### config.mk
export PLATFORM = asap7
export DESIGN_NAME = alu_arbiter
export DESIGN_NICKNAME = d
export VERILOG_FILES = /design/src/rtl/alu_arbiter.sv
export SDC_FILE = /design/constraint.sdc
export NUM_CORES = 1
export LEC_CHECK = 0
export BUFFER_PORTS_ARGS = -buffer_cell BUFx2_ASAP7_75t_R
export CORE_MARGIN = 1
export CORE_UTILIZATION = 35
export CORNER = BC
export DETAILED_ROUTE_END_ITERATION = 10
export GPL_ROUTABILITY_DRIVEN = 0
export PLACE_DENSITY = 0.69
export SYNTH_ARGS = -nofsm -noshare
export SYNTH_HDL_FRONTEND = slang
export SYNTH_SLANG_ARGS = --single-unit
### constraint.sdc
# times in ps, capacitances in fF
create_clock -name clk -period 150 [get_ports clk]
set_input_delay 15 -clock clk [delete_from_list [all_inputs] [get_ports clk]]
set_output_delay 15 -clock clk [all_outputs]
set_load 3 [all_outputs]
### src/rtl/alu_arbiter.sv
// Two-requester round-robin front end for one shared combinational ALU.
// Each accepted operation is issued for one cycle, and its response strobes two cycles after the handshake.
module alu_arbiter #(
  parameter int unsigned WIDTH = 64
) (
  input  logic             clk,
  input  logic             rst_n,
  input  logic             req0_valid,
  output logic             req0_ready,
  input  logic [WIDTH-1:0] req0_a,
  input  logic [WIDTH-1:0] req0_b,
  input  logic [2:0]       req0_op,
  input  logic             req1_valid,
  output logic             req1_ready,
  input  logic [WIDTH-1:0] req1_a,
  input  logic [WIDTH-1:0] req1_b,
  input  logic [2:0]       req1_op,
  output logic [WIDTH-1:0] alu_a,
  output logic [WIDTH-1:0] alu_b,
  output logic [2:0]       alu_op,
  input  logic [WIDTH-1:0] alu_result,
  output logic             rsp0_valid,
  output logic             rsp1_valid,
  output logic [WIDTH-1:0] rsp_result,
  output logic             rsp_err
);

  localparam logic [0:0] IDLE  = 1'b0;
  localparam logic [0:0] ISSUE = 1'b1;

  logic [0:0] state;
  logic       last_grant;
  logic       issue_id;
  logic       grant;
  logic       hs0;
  logic       hs1;
  logic       illegal;

  // On a tie, the requester that did not win last time gets the grant; otherwise whichever requester is valid wins.
  always_comb begin
    grant      = (req0_valid && req1_valid) ? ~last_grant : req1_valid;
    req0_ready = rst_n && (state == IDLE) && req0_valid && !grant;
    req1_ready = rst_n && (state == IDLE) && req1_valid && grant;
    hs0        = req0_valid && req0_ready;
    hs1        = req1_valid && req1_ready;
    illegal    = (alu_op[2:1] == 2'b11);
  end

  always_ff @(posedge clk) begin
    if (!rst_n) begin
      state      <= IDLE;
      last_grant <= 1'b1;
      issue_id   <= 1'b0;
      alu_a      <= '0;
      alu_b      <= '0;
      alu_op     <= '0;
      rsp_result <= '0;
      rsp_err    <= 1'b0;
      rsp0_valid <= 1'b0;
      rsp1_valid <= 1'b0;
    end else begin
      rsp0_valid <= 1'b0;
      rsp1_valid <= 1'b0;
      if (state == ISSUE) begin
        state      <= IDLE;
        rsp_result <= illegal ? '0 : alu_result;
        rsp_err    <= illegal;
        rsp0_valid <= !issue_id;
        rsp1_valid <= issue_id;
      end else if (hs0 || hs1) begin
        state      <= ISSUE;
        last_grant <= hs1;
        issue_id   <= hs1;
        alu_a      <= hs1 ? req1_a  : req0_a;
        alu_b      <= hs1 ? req1_b  : req0_b;
        alu_op     <= hs1 ? req1_op : req0_op;
      end
    end
  end

endmodule

---- Word-level counts from Yosys, hierarchy flattened ----
Cells that the tools add are included.
storage, ports and cells
  output and inout bits ................... 200
  register bits after elaboration ......... 201
  input port bits ......................... 330
operators by class
  mux-type cells .......................... 6
  bitwise gates (word level) .............. 3
  equality and inequality tests ........... 1
  reductions and logical operators ........ 14
operators by type and width
  operator                              count
  2-to-1 mux 64 bit                     3
  logical AND 1 bit                     8
  AND reduction 2 bit                   2
  2-to-1 mux 3 bit                      1
  inverter 1 bit                        3
  == test 2 bit, second input constant  1
  zero test 1 bit                       2
  2-to-1 mux 1 bit                      2
  OR reduction 2 bit                    1
  logical OR 1 bit                      1

---- Depth between registers and ports, before layout ----
Gate-level depths: netlist of run 1.
  word-level depth ........................ 7
  gate-level depth with buffers ........... 7
  gate-level depth less buffers ........... 4

---- Least setup slack after synthesis of run 1 ----
No wires, ideal clock.
  path kind ............................... register to register
  start point ............................. register state
  end point ............................... register alu_a[0]
  arrival time ............................ 160.2 ps
  path slack .............................. -25.2 ps
  clock period less this slack ............ 175.2 ps
  buffers on the path ..................... 2
  cell stages (with the launch flop) ...... 7
  setup time .............................. 15.1 ps
  cells stage by stage .................... DFFHQNx1 NAND2x1 AO211x2 BUFx4f BUFx3 OA21x2 OA21x2
on the way
  cells in the longest elaborated chain, start to end .. 7
ends and longest elaborated chain
  item                                                      line    RTL
  start: declaration                                        31      logic [0:0] state;
  start signal: assignment                                  51      state <= IDLE;
  start signal: assignment                                  65      state <= IDLE;
  start signal: assignment                                  71      state <= ISSUE;
  inverter 1 bit (no source line) (*)                       n/a
  logical AND 1 bit                                         42, 43
  logical AND 1 bit, on equally long branches (2 in a row)  42, 43
  logical AND 1 bit, on equally long branches               44, 45
  logical OR 1 bit                                          70      end else if (hs0 || hs1) begin
  AND reduction 2 bit (no source line)                      n/a
  end signal: assignment                                    74      alu_a <= hs1 ? req1_a : req0_a;
  end: declaration                                          18      output logic [WIDTH-1:0] alu_a,
Mark *: on every way between the ends. The rest lies on a longest branch, timed or not.
A chain may end at the register's enable or synchronous reset.

---- Worst setup path after layout of run 1 ----
  start point ............................. register state
  end point ............................... register alu_a[28]
The elaborated chain is that of the path after synthesis.

==> flow_summary.toml, run 1 <==
[synthesis]
synth_flop_cell = "DFFHQNx1"
synth_fp_nets = 1434
yosysWarningCount = 1
seq_area_frac_synth = 0.4373
synth.distinct_cells = 18
ys_ff_latch = 201
synthCells = 1104
synth-async-reset-ratio = 0
syn-cell-area_sq_um = 134.0
syn_area_per_cell_sq_um = 0.1214

[worst_setup_path]
cp-start-kind = "flip-flop"
path_buf_inv = 7
criticalPathCategory = "flip-flop to flip-flop"
path_max_fanout = 8
critPathMaxStageDelay_ps = 44
cp_top_family = "buffers and inverters"
critPathArrivalTime_ps = 288
cp_data_required_time_ps = 218
crit_slowest_cell = "DFFHQNx2"
path_cells = "BUFx3 -> AND3x4 -> BUFx6f -> BUFx6f -> BUFx6f -> BUFx12f -> BUFx12f -> BUFx12f -> AND2x4 -> AO21x1 -> OA21x2"
end_kind = "flip-flop"

[run]
cap_violations = 0

[cells_and_area]
post-route-util = 0.7138
syn_to_final_growth_pct = 101.8
design_area_sq_um = 270.5
drive_above_1_share = 0.7691
final_nets = 2902
num_antenna_cells = 0
fill_cells = 1250
final_cells = 2734

[clock_tree]
clockRootBuffer = "BUFx4"
clock_sinks = 201
path_clk_slew_ps = 13
cts_tree = "built"
insertion_delay_ps = 73
cts-root-to-sink-buffers = 3
htreeDepth = 1
numCtsBuffers = 24

[timing]
grt_setup_unrepaired = "yes"
drv_slew = 0
setup_violations = 365
tns_ps = -8939
setup_slack_ps = -69.71
maxSlewHeadroom = 0.5317
post-route-min-period_ps = 219.7
fmax_mhz = 4552
tightest_slew_ps = 149.9
hold_slack_ps = -17.40
finalHoldViolCount = 132
fin_worst_skew_ps = 4.030
period_share = 1.465

[pwr]
finalPower_mw = 6.526
power_density_nw_per_um2 = 24120
p_leak_nw = 195.3
peakVddDrop_uv = 9051

[die]
fp.dieW_um = 21.57
core_sq_um = 379.0
row_count = 72
start_util = 0.3537
design.die.area_sq_um = 465.2
die_h_um = 21.57
boundaryPins = 530

[drt]
num_vias = 18320
wl_per_cell_um = 2.517
postRouteWirelength_mm = 6.881
ant_nets = 0
routed_via_density = 6.700
drtIter0Drc = 342
drc_errors = 0
first_pass_iters = 4

[status]
outcome = "finished with violations"
violations = "hold timing, setup timing"

[placement]
hpwl_mm = 3.215
post-place-ws_ps = -33.93
portBuffers = 529
dp_cells = 1744
place_area_sq_um = 176.9

[global_route]
grt_pass1_wl_mm = 7.599
first_global_vias = 14510
grt-ovfl-total = 0
grt_util_all_layers = 0.1287
grt_max_degree = 65

[min_path]
min_path_type = "primary input to flip-flop"
-- Yosys cell counts (3+ instances only) --
master    instances  area share
BUFx3            13      0.0085
AND3x1            3      0.0020
AND2x2          133       0.087
BUFx6f            7      0.0076
BUFx2            72       0.039
AO32x1           64       0.056
NAND2x1           3      0.0020
OA21x2          263        0.20
INVx1           204       0.067
AO21x1          131       0.085
DFFHQNx1        201        0.44
OA211x2           4      0.0035
-- layout by cell type, fill, tap and decap left out --
master    count
AO211x2       1
NOR2x2        1
INVx5         1
AND3x1        2
OAI21x1       1
INVx2         6
INVx1       197
AND3x4        1
BUFx12f      40
DFFHQNx1    200
AO21x1      131
OA21x2      263
AND2x4       60
BUFx8        24
BUFx6f       69
OR3x1         1
BUFx10        1
AO32x1       64
NAND2x2       1
BUFx24        1
BUFx12        4
NAND2x1       2
INVx3         2
DFFHQNx2      1
BUFx3       257
BUFx4         4
BUFx4f       11
BUFx2      1166
BUFx16f       1
AND2x2       73
OA211x2       4
-- cell type report --
| cell class | count | area (sq um) | share of cell area |
|---|---|---|---|
| repair buffers | 1535 | 129.0 | 0.4770 |
| multi-input cells | 605 | 62.65 | 0.2316 |
| flip-flops and latches | 201 | 58.63 | 0.2167 |
| inverters | 205 | 9.142 | 0.03379 |
| clock buffers | 43 | 6.780 | 0.02506 |
| well taps | 144 | 4.199 | 0.01552 |
| clock inverters | 1 | 0.07290 | 0.0002695 |
-- what timing repair did --
item | CTS | global route
setup buffers | 48 | 47
hold buffers | 375 | 457
pin swaps | 67 | 27
gates resized for setup | 347 | 128
endpoints found under the setup margin | 398 | 398
cloned | 31 | 7
hold endpoints to repair | 198 | 197
-- final timing paths --
check	from	slack, ps	cells past startpoint	endpoint
worst min register to register	issue_id	37	1	rsp0_valid
worst min-delay path	req0_b[39]	-17	4	alu_b[39]
worst max-delay path	state	-70	11	alu_a[28]
worst max register to register	state	-70	11	alu_a[28]
-- tightest hold or removal path, stage by stage --
cell	delay, ps
BUFx2	10
AND2x2	14
AO21x1	12
OA21x2	16
-- flip-flops by register name, summed over array words and instances (netlist names) --
| signal | flops |
|---|---|
| alu_a | 64 |
| alu_b | 64 |
| rsp_result | 64 |
| alu_op | 3 |
| issue_id | 1 |
| last_grant | 1 |
| rsp0_valid | 1 |
| rsp1_valid | 1 |
| rsp_err | 1 |
| state | 1 |
-- routing by layer --
layer  global-route usage  wire length, um  vias to the layer above
M1                      -                -                     6567
M2                 0.2537             1863                     9121
M3                 0.2671             3342                     2106
M4                0.05841             1059                      524
M5                0.05005              615                        0
M6                      0                0                        0
M7                      0                0                        -
-- cells by family after synthesis --
group | count (synthesis) | synth area share
AND/OR/NAND/NOR | 141 | 0.09203
buffers and inverters | 298 | 0.1231
flip-flops | 201 | 0.4373
AO/OA/AOI/OAI | 464 | 0.3475
-- power by group --
| part | internal, mW | total, mW | switching (mW) | leakage (nW) |
|---|---|---|---|---|
| Sequential | 2.25 | 2.31 | 0.0588 | 32.7 |
| Combinational | 1.36 | 2.27 | 0.908 | 157 |
| Clock | 1.14 | 1.95 | 0.804 | 5.87 |
No activity file was read; power rests on OpenSTA's default activity.
==> run 2: changes to the inputs <==
ABC_AREA = 1   (was unset)
PLACE_DENSITY = 0.66   (was 0.69)
REMOVE_ABC_BUFFERS = 1   (was unset)
==> run 2 against run 1 <==
The run ends with setup timing unresolved. Die area up 33%. Global-route usage down 1.8 points. Clock power fell by 9.7%. Highest routed layer is now M7.
==> flow_summary.toml, run 2 <==
[worst_setup_path]
rr_startpoint = "state"
critPathArrivalTime_ps = 192
path_max_fanout = 3
path_cells = "NAND2x2 -> BUFx6f -> NOR2x2 -> BUFx6f -> BUFx12f -> BUFx6f"
crit_top_cell = "BUFx6f"
reg2regPathDepth = 11
critPathMaxStageDelay_ps = 44
r2r-end = "alu_b[32]"
crit_slowest_cell = "DFFHQNx1"
cp-start-kind = "flip-flop"
ff2ff_setup_slack_ps = -57
cp_data_required_time_ps = 135
cp_top_family = "buffers and inverters"
path_buf_inv = 4
end_kind = "primary output"
setup.worst_path.start = "state"
criticalPathCategory = "flip-flop to primary output"

[synthesis]
yosysTopAreaCellShare = 0.3198
ys_ff_latch = 201
yosysWarningCount = 1
syn-cell-area_sq_um = 183.3
yosys-top-cells-area = "DFFHQNx1, NOR3x1, NOR2x1"
synthCells = 1522
seq_area_frac_synth = 0.3198
synth_flop_cell = "DFFHQNx1"
synthTopCellsByCount = "NOR2x1, INVx1, NOR3x1"
yosys.cell_count.top_type = "NOR2x1"
synth-async-reset-ratio = 0
syn_area_per_cell_sq_um = 0.1204
synth.distinct_cells = 18
yosysTopAreaCell = "DFFHQNx1"

[die]
core_sq_um = 518.1
boundaryPins = 530
start_util = 0.3537
die_h_um = 24.88
design.die.area_sq_um = 619.1
fp.dieW_um = 24.88
row_count = 84

[clock_tree]
clock_sinks = 201
clockRootBuffer = "BUFx8"
htreeDepth = 1
cts_tree = "built"
numCtsBuffers = 14
cts-root-to-sink-buffers = 3
path_clk_slew_ps = 13
insertion_delay_ps = 63

[placement]
dp_cells = 2212
portBuffers = 529
place_area_sq_um = 231.6
hpwl_mm = 3.997

[global_route]
grt-ovfl-total = 0
grt_max_degree = 65
grt_util_all_layers = 0.1108
first_global_vias = 17010
grt_pass1_wl_mm = 8.831

[timing]
post-route-min-period_ps = 207.1
grt_setup_unrepaired = "yes"
tns_ps = -6936
tightest_slew_ps = 106.0
drv_slew = 0
period_share = 1.381
setup_slack_ps = -57.12
maxSlewHeadroom = 0.6687
fin_worst_skew_ps = 4.914
setup_violations = 204
finalHoldViolCount = 0
fmax_mhz = 4828

[drt]
wl_per_cell_um = 2.304
drtIter0Drc = 303
first_pass_iters = 4
drc_errors = 0
routed_via_density = 6.374
postRouteWirelength_mm = 6.952
num_vias = 19230
ant_nets = 0

[min_path]
worstHoldStart = "req0_a[4]"
min_path_type = "primary input to flip-flop"
hold_depth = 6
hold_end = "alu_a[4]"

[cells_and_area]
syn_to_final_growth_pct = 70.62
fill_cells = 1943
final_common_cell = "BUFx2"
final_nets = 3171
final_cells = 3017
mostFrequentLayoutCells = "BUFx2, NOR2x1, INVx1"
reg_top3 = "alu_a: 64 flops, alu_b: 64 flops, rsp_result: 64 flops"
num_antenna_cells = 0
design_area_sq_um = 312.7
drive_above_1_share = 0.5381

[pwr]
power_density_nw_per_um2 = 20960
p_leak_nw = 189.1
peakVddDrop_uv = 9238

[status]
outcome = "finished with violations"
violations = "setup timing"

[run]
cap_violations = 0
## run 2: cell count changes after synthesis, sizes merged, moves of 131 or more
cell   before  now
AO21      131    0
NOR2        1  398
OA21      263    1
AND2      133    0
NOR3        0  262
OAI21       1  133
## run 2: through the flow
stage               setup WS (ps)  power [mW]    util  hold slack (ps)
floorplan                   -1785       3.756       -            15.54
finish                     -57.12       6.552  0.6035           0.1996
global placement           -35.59       4.065  0.4471            34.09
detailed placement         -36.32       4.076  0.4471            34.17
CTS                        -56.44       6.206  0.5429           -20.25
global route               -64.74       6.704  0.6035           -1.054
## run 2: logic make-up after synthesis
family                 Yosys count  share of synthesized area
and+or+nand+nor                665                     0.4223
DFF                            201                     0.3198
AOI/OAI and AO/OA              200                     0.1272
buffers and inverters          456                     0.1306
## run 2: how the worst max path moves through the flow
| stage | end | slack (ps) | depth (start not counted) |
|---|---|---|---|
| 2_1_floorplan | alu_a[0] | -1785 | 5 |
| 5_1_grt | req1_ready | -65 | 5 |
| 3_5_place_dp | alu_b[53] | -36 | 6 |
| 3_3_place_gp | alu_b[55] | -36 | 6 |
| 4_1_cts | req1_ready | -56 | 5 |
| 6_report | req1_ready | -57 | 6 |
## run 2: area by class of cell
class / instances / area [sq um] / area share
Clock buffer: 19 / 4.870 / 0.01557
Timing Repair inverter: 1 / 0.1458 / 0.0004663
Multi-Input combinational cell: 865 / 106.0 / 0.3391
Inverter: 335 / 14.90 / 0.04766
Tap cell: 168 / 4.899 / 0.01567
Timing Repair Buffer: 1423 / 122.2 / 0.3908
Clock inverter: 5 / 1.050 / 0.003357
Sequential cell: 201 / 58.61 / 0.1875
## run 2: routing by layer
layer | vias to the layer above | wire (um) | GRT usage
M1 | 7337 | - | -
M2 | 9877 | 2138 | 0.2203
M3 | 1676 | 3515 | 0.2370
M4 | 326 | 928 | 0.05089
M5 | 8 | 350 | 0.02925
M6 | 6 | 2 | 0
M7 | - | 16 | 0
## run 2: power breakdown
group          internal (mW)  switching (mW)
clock network          0.931           0.832
registers               2.23          0.0476
logic                   1.22            1.29
## run 2: worst register-to-register path, delay by kind of cell (launching register included)
| kind | cells | stage delay [ps] |
|---|---|---|
| DFF | 1 | 44 |
| and+or+nand+nor | 5 | 59 |
| buffers and inverters | 6 | 96 |
## run 2: repair_timing
item,in CTS,in global routing
setup buffers,18,17
setup endpoints to repair,218,301
resized for setup,121,167
gates cloned,20,17
pin swaps,143,71
hold endpoints to repair,195,162
hold buffers,457,258
==> run 3: changes to the inputs <==
CORE_ASPECT_RATIO = 1.75   (was unset)
CTS_CLUSTER_DIAMETER = 50   (was unset)
CTS_CLUSTER_SIZE = 12   (was unset)
==> run 3 against run 2 <==
The run still ends with setup timing unresolved. Maximum frequency rose by 1.0%. Via count rose by 8.8%. Global-route usage fell by 0.28 points. Combinational power rose by 15%. Sequential cell count did not move. Clock power rose by 16%. Sequential power barely moved. Critical path depth did not move. Register-to-register slack improved by 2 ps. Highest routed layer unchanged.
==> flow_summary.toml, run 3 (synthesis results as in run 2) <==
[drt]
routed_via_density = 6.373
ant_nets = 0
postRouteWirelength_mm = 7.917
num_vias = 20930
wl_per_cell_um = 2.411
drtIter0Drc = 211
drc_errors = 0
first_pass_iters = 5

[timing]
fin_worst_skew_ps = 5.901
tightest_slew_ps = 109.2
fmax_mhz = 4876
setup_violations = 204
tns_ps = -6968
maxSlewHeadroom = 0.6588
setup_slack_ps = -55.07
period_share = 1.367
post-route-min-period_ps = 205.1
finalHoldViolCount = 0
drv_slew = 0
grt_setup_unrepaired = "yes"

[pwr]
peakVddDrop_uv = 10710
pwr-share-seq = 0.319
power_density_nw_per_um2 = 21250
netSwitchingFraction = 0.3181
p_leak_nw = 209.0
clockPowerShare = 0.283
intPower_mw = 4.939
finalPower_mw = 7.244
p_sw_mw = 2.304
p_comb_frac = 0.398

[die]
start_util = 0.3550
fp.dieW_um = 19.30
boundaryPins = 530
die_h_um = 32.27
design.die.area_sq_um = 622.7
row_count = 111
core_sq_um = 516.3

[cells_and_area]
multiInputGateArea_sq_um = 108.5
final_nets = 3392
drive_above_1_share = 0.5924
syn_to_final_growth_pct = 86.03
final_common_cell = "BUFx2"
num_antenna_cells = 0
seq_area_sq_um = 58.61
fill_cells = 1688
mostFrequentLayoutCells = "BUFx2, NOR2x1, INVx1"
post-route-util = 0.6603
reg_top3 = "alu_a: 64 flops, alu_b: 64 flops, rsp_result: 64 flops"

[clock_tree]
htreeDepth = 1
clockRootBuffer = "BUFx8"
cts_tree = "built"
clock_sinks = 201
cts-root-to-sink-buffers = 3
path_clk_slew_ps = 11
numCtsBuffers = 20
insertion_delay_ps = 66

[worst_setup_path]
ff2ff_setup_slack_ps = -55
reg2regPathDepth = 10
cp-start-kind = "flip-flop"
critPathArrivalTime_ps = 190
cp_data_required_time_ps = 135
criticalPathCategory = "flip-flop to primary output"
path_max_fanout = 3
rr_startpoint = "state"
r2r-end = "alu_a[26]"
end_kind = "primary output"

[min_path]
worstHoldStart = "req0_b[58]"
hold_end = "alu_b[58]"
min_path_type = "primary input to flip-flop"
hold_depth = 7

[placement]
hpwl_mm = 4.139
portBuffers = 529
post-place-ws_ps = -29.17

[global_route]
grt_util_all_layers = 0.1080
grt-ovfl-total = 0
grt_max_degree = 65
grt_pass1_wl_mm = 8.649
first_global_vias = 16760

[run]
cap_violations = 0

[status]
violations = "setup timing"
outcome = "finished with violations"
## run 3: routing by layer
metal | track usage | routed length, um
M7 | 0 | 1
M6 | 0 | 0
M5 | 0.03226 | 413
M4 | 0.04513 | 1065
M3 | 0.2420 | 4109
M2 | 0.2027 | 2327
## run 3: worst max path at each step
stage	start	endpoint	slack (ps)	cells past startpoint
after detailed placement	state	alu_a[14]	-29	7
after global routing	state	req0_ready	-65	6
final	state	req0_ready	-55	6
after CTS	state	req0_ready	-60	6
after floorplan	req0_valid	alu_a[0]	-1785	5
after global placement	last_grant	alu_b[14]	-28	7
## run 3: area by class of cell
class,count,share of cell area
clock buffers,22,0.01916
flip-flops and latches,201,0.1719
well taps,222,0.01899
repair inverters,1,0.0004277
multi-input cells,865,0.3183
inverters,335,0.04709
repair buffers,1638,0.4241
## run 3: power by group through the flow
stage,combinational (mW),clock (mW),sequential (mW)
after CTS,2.09,2.05,2.29
after global placement,1.74,0,2.34
after detailed placement,1.75,0,2.34
after floorplan,1.42,0,2.34
final,2.88,2.05,2.31
after global routing,2.96,2.12,2.32
## run 3: per-stage QoR
step	instances	instance area (sq um)	hold slack (ps)
2_1_floorplan	1401	174.0	15.54
3_3_place_gp	2278	234.5	34.10
3_5_place_dp	2278	234.5	34.16
4_1_cts	2778	279.5	-28.56
5_1_grt	3284	340.9	-0.3416
6_report	3284	340.9	1.101
## run 3: repair_timing
item | CTS | global route
hold endpoints to repair | 197 | 196
pin swaps | 5 | 173
resized for setup | 53 | 536
cloned | 5 | 25
hold buffers | 464 | 368
setup buffers | 9 | 123
setup endpoints to repair | 297 | 362
## run 3: worst max-delay path, cell delays in order (launching register included)
cell and delay, ps:
DFFHQNx1 43, NAND2x2 19, BUFx6f 17, NOR2x2 7
NAND2x1 11, INVx1 9, BUFx3 17
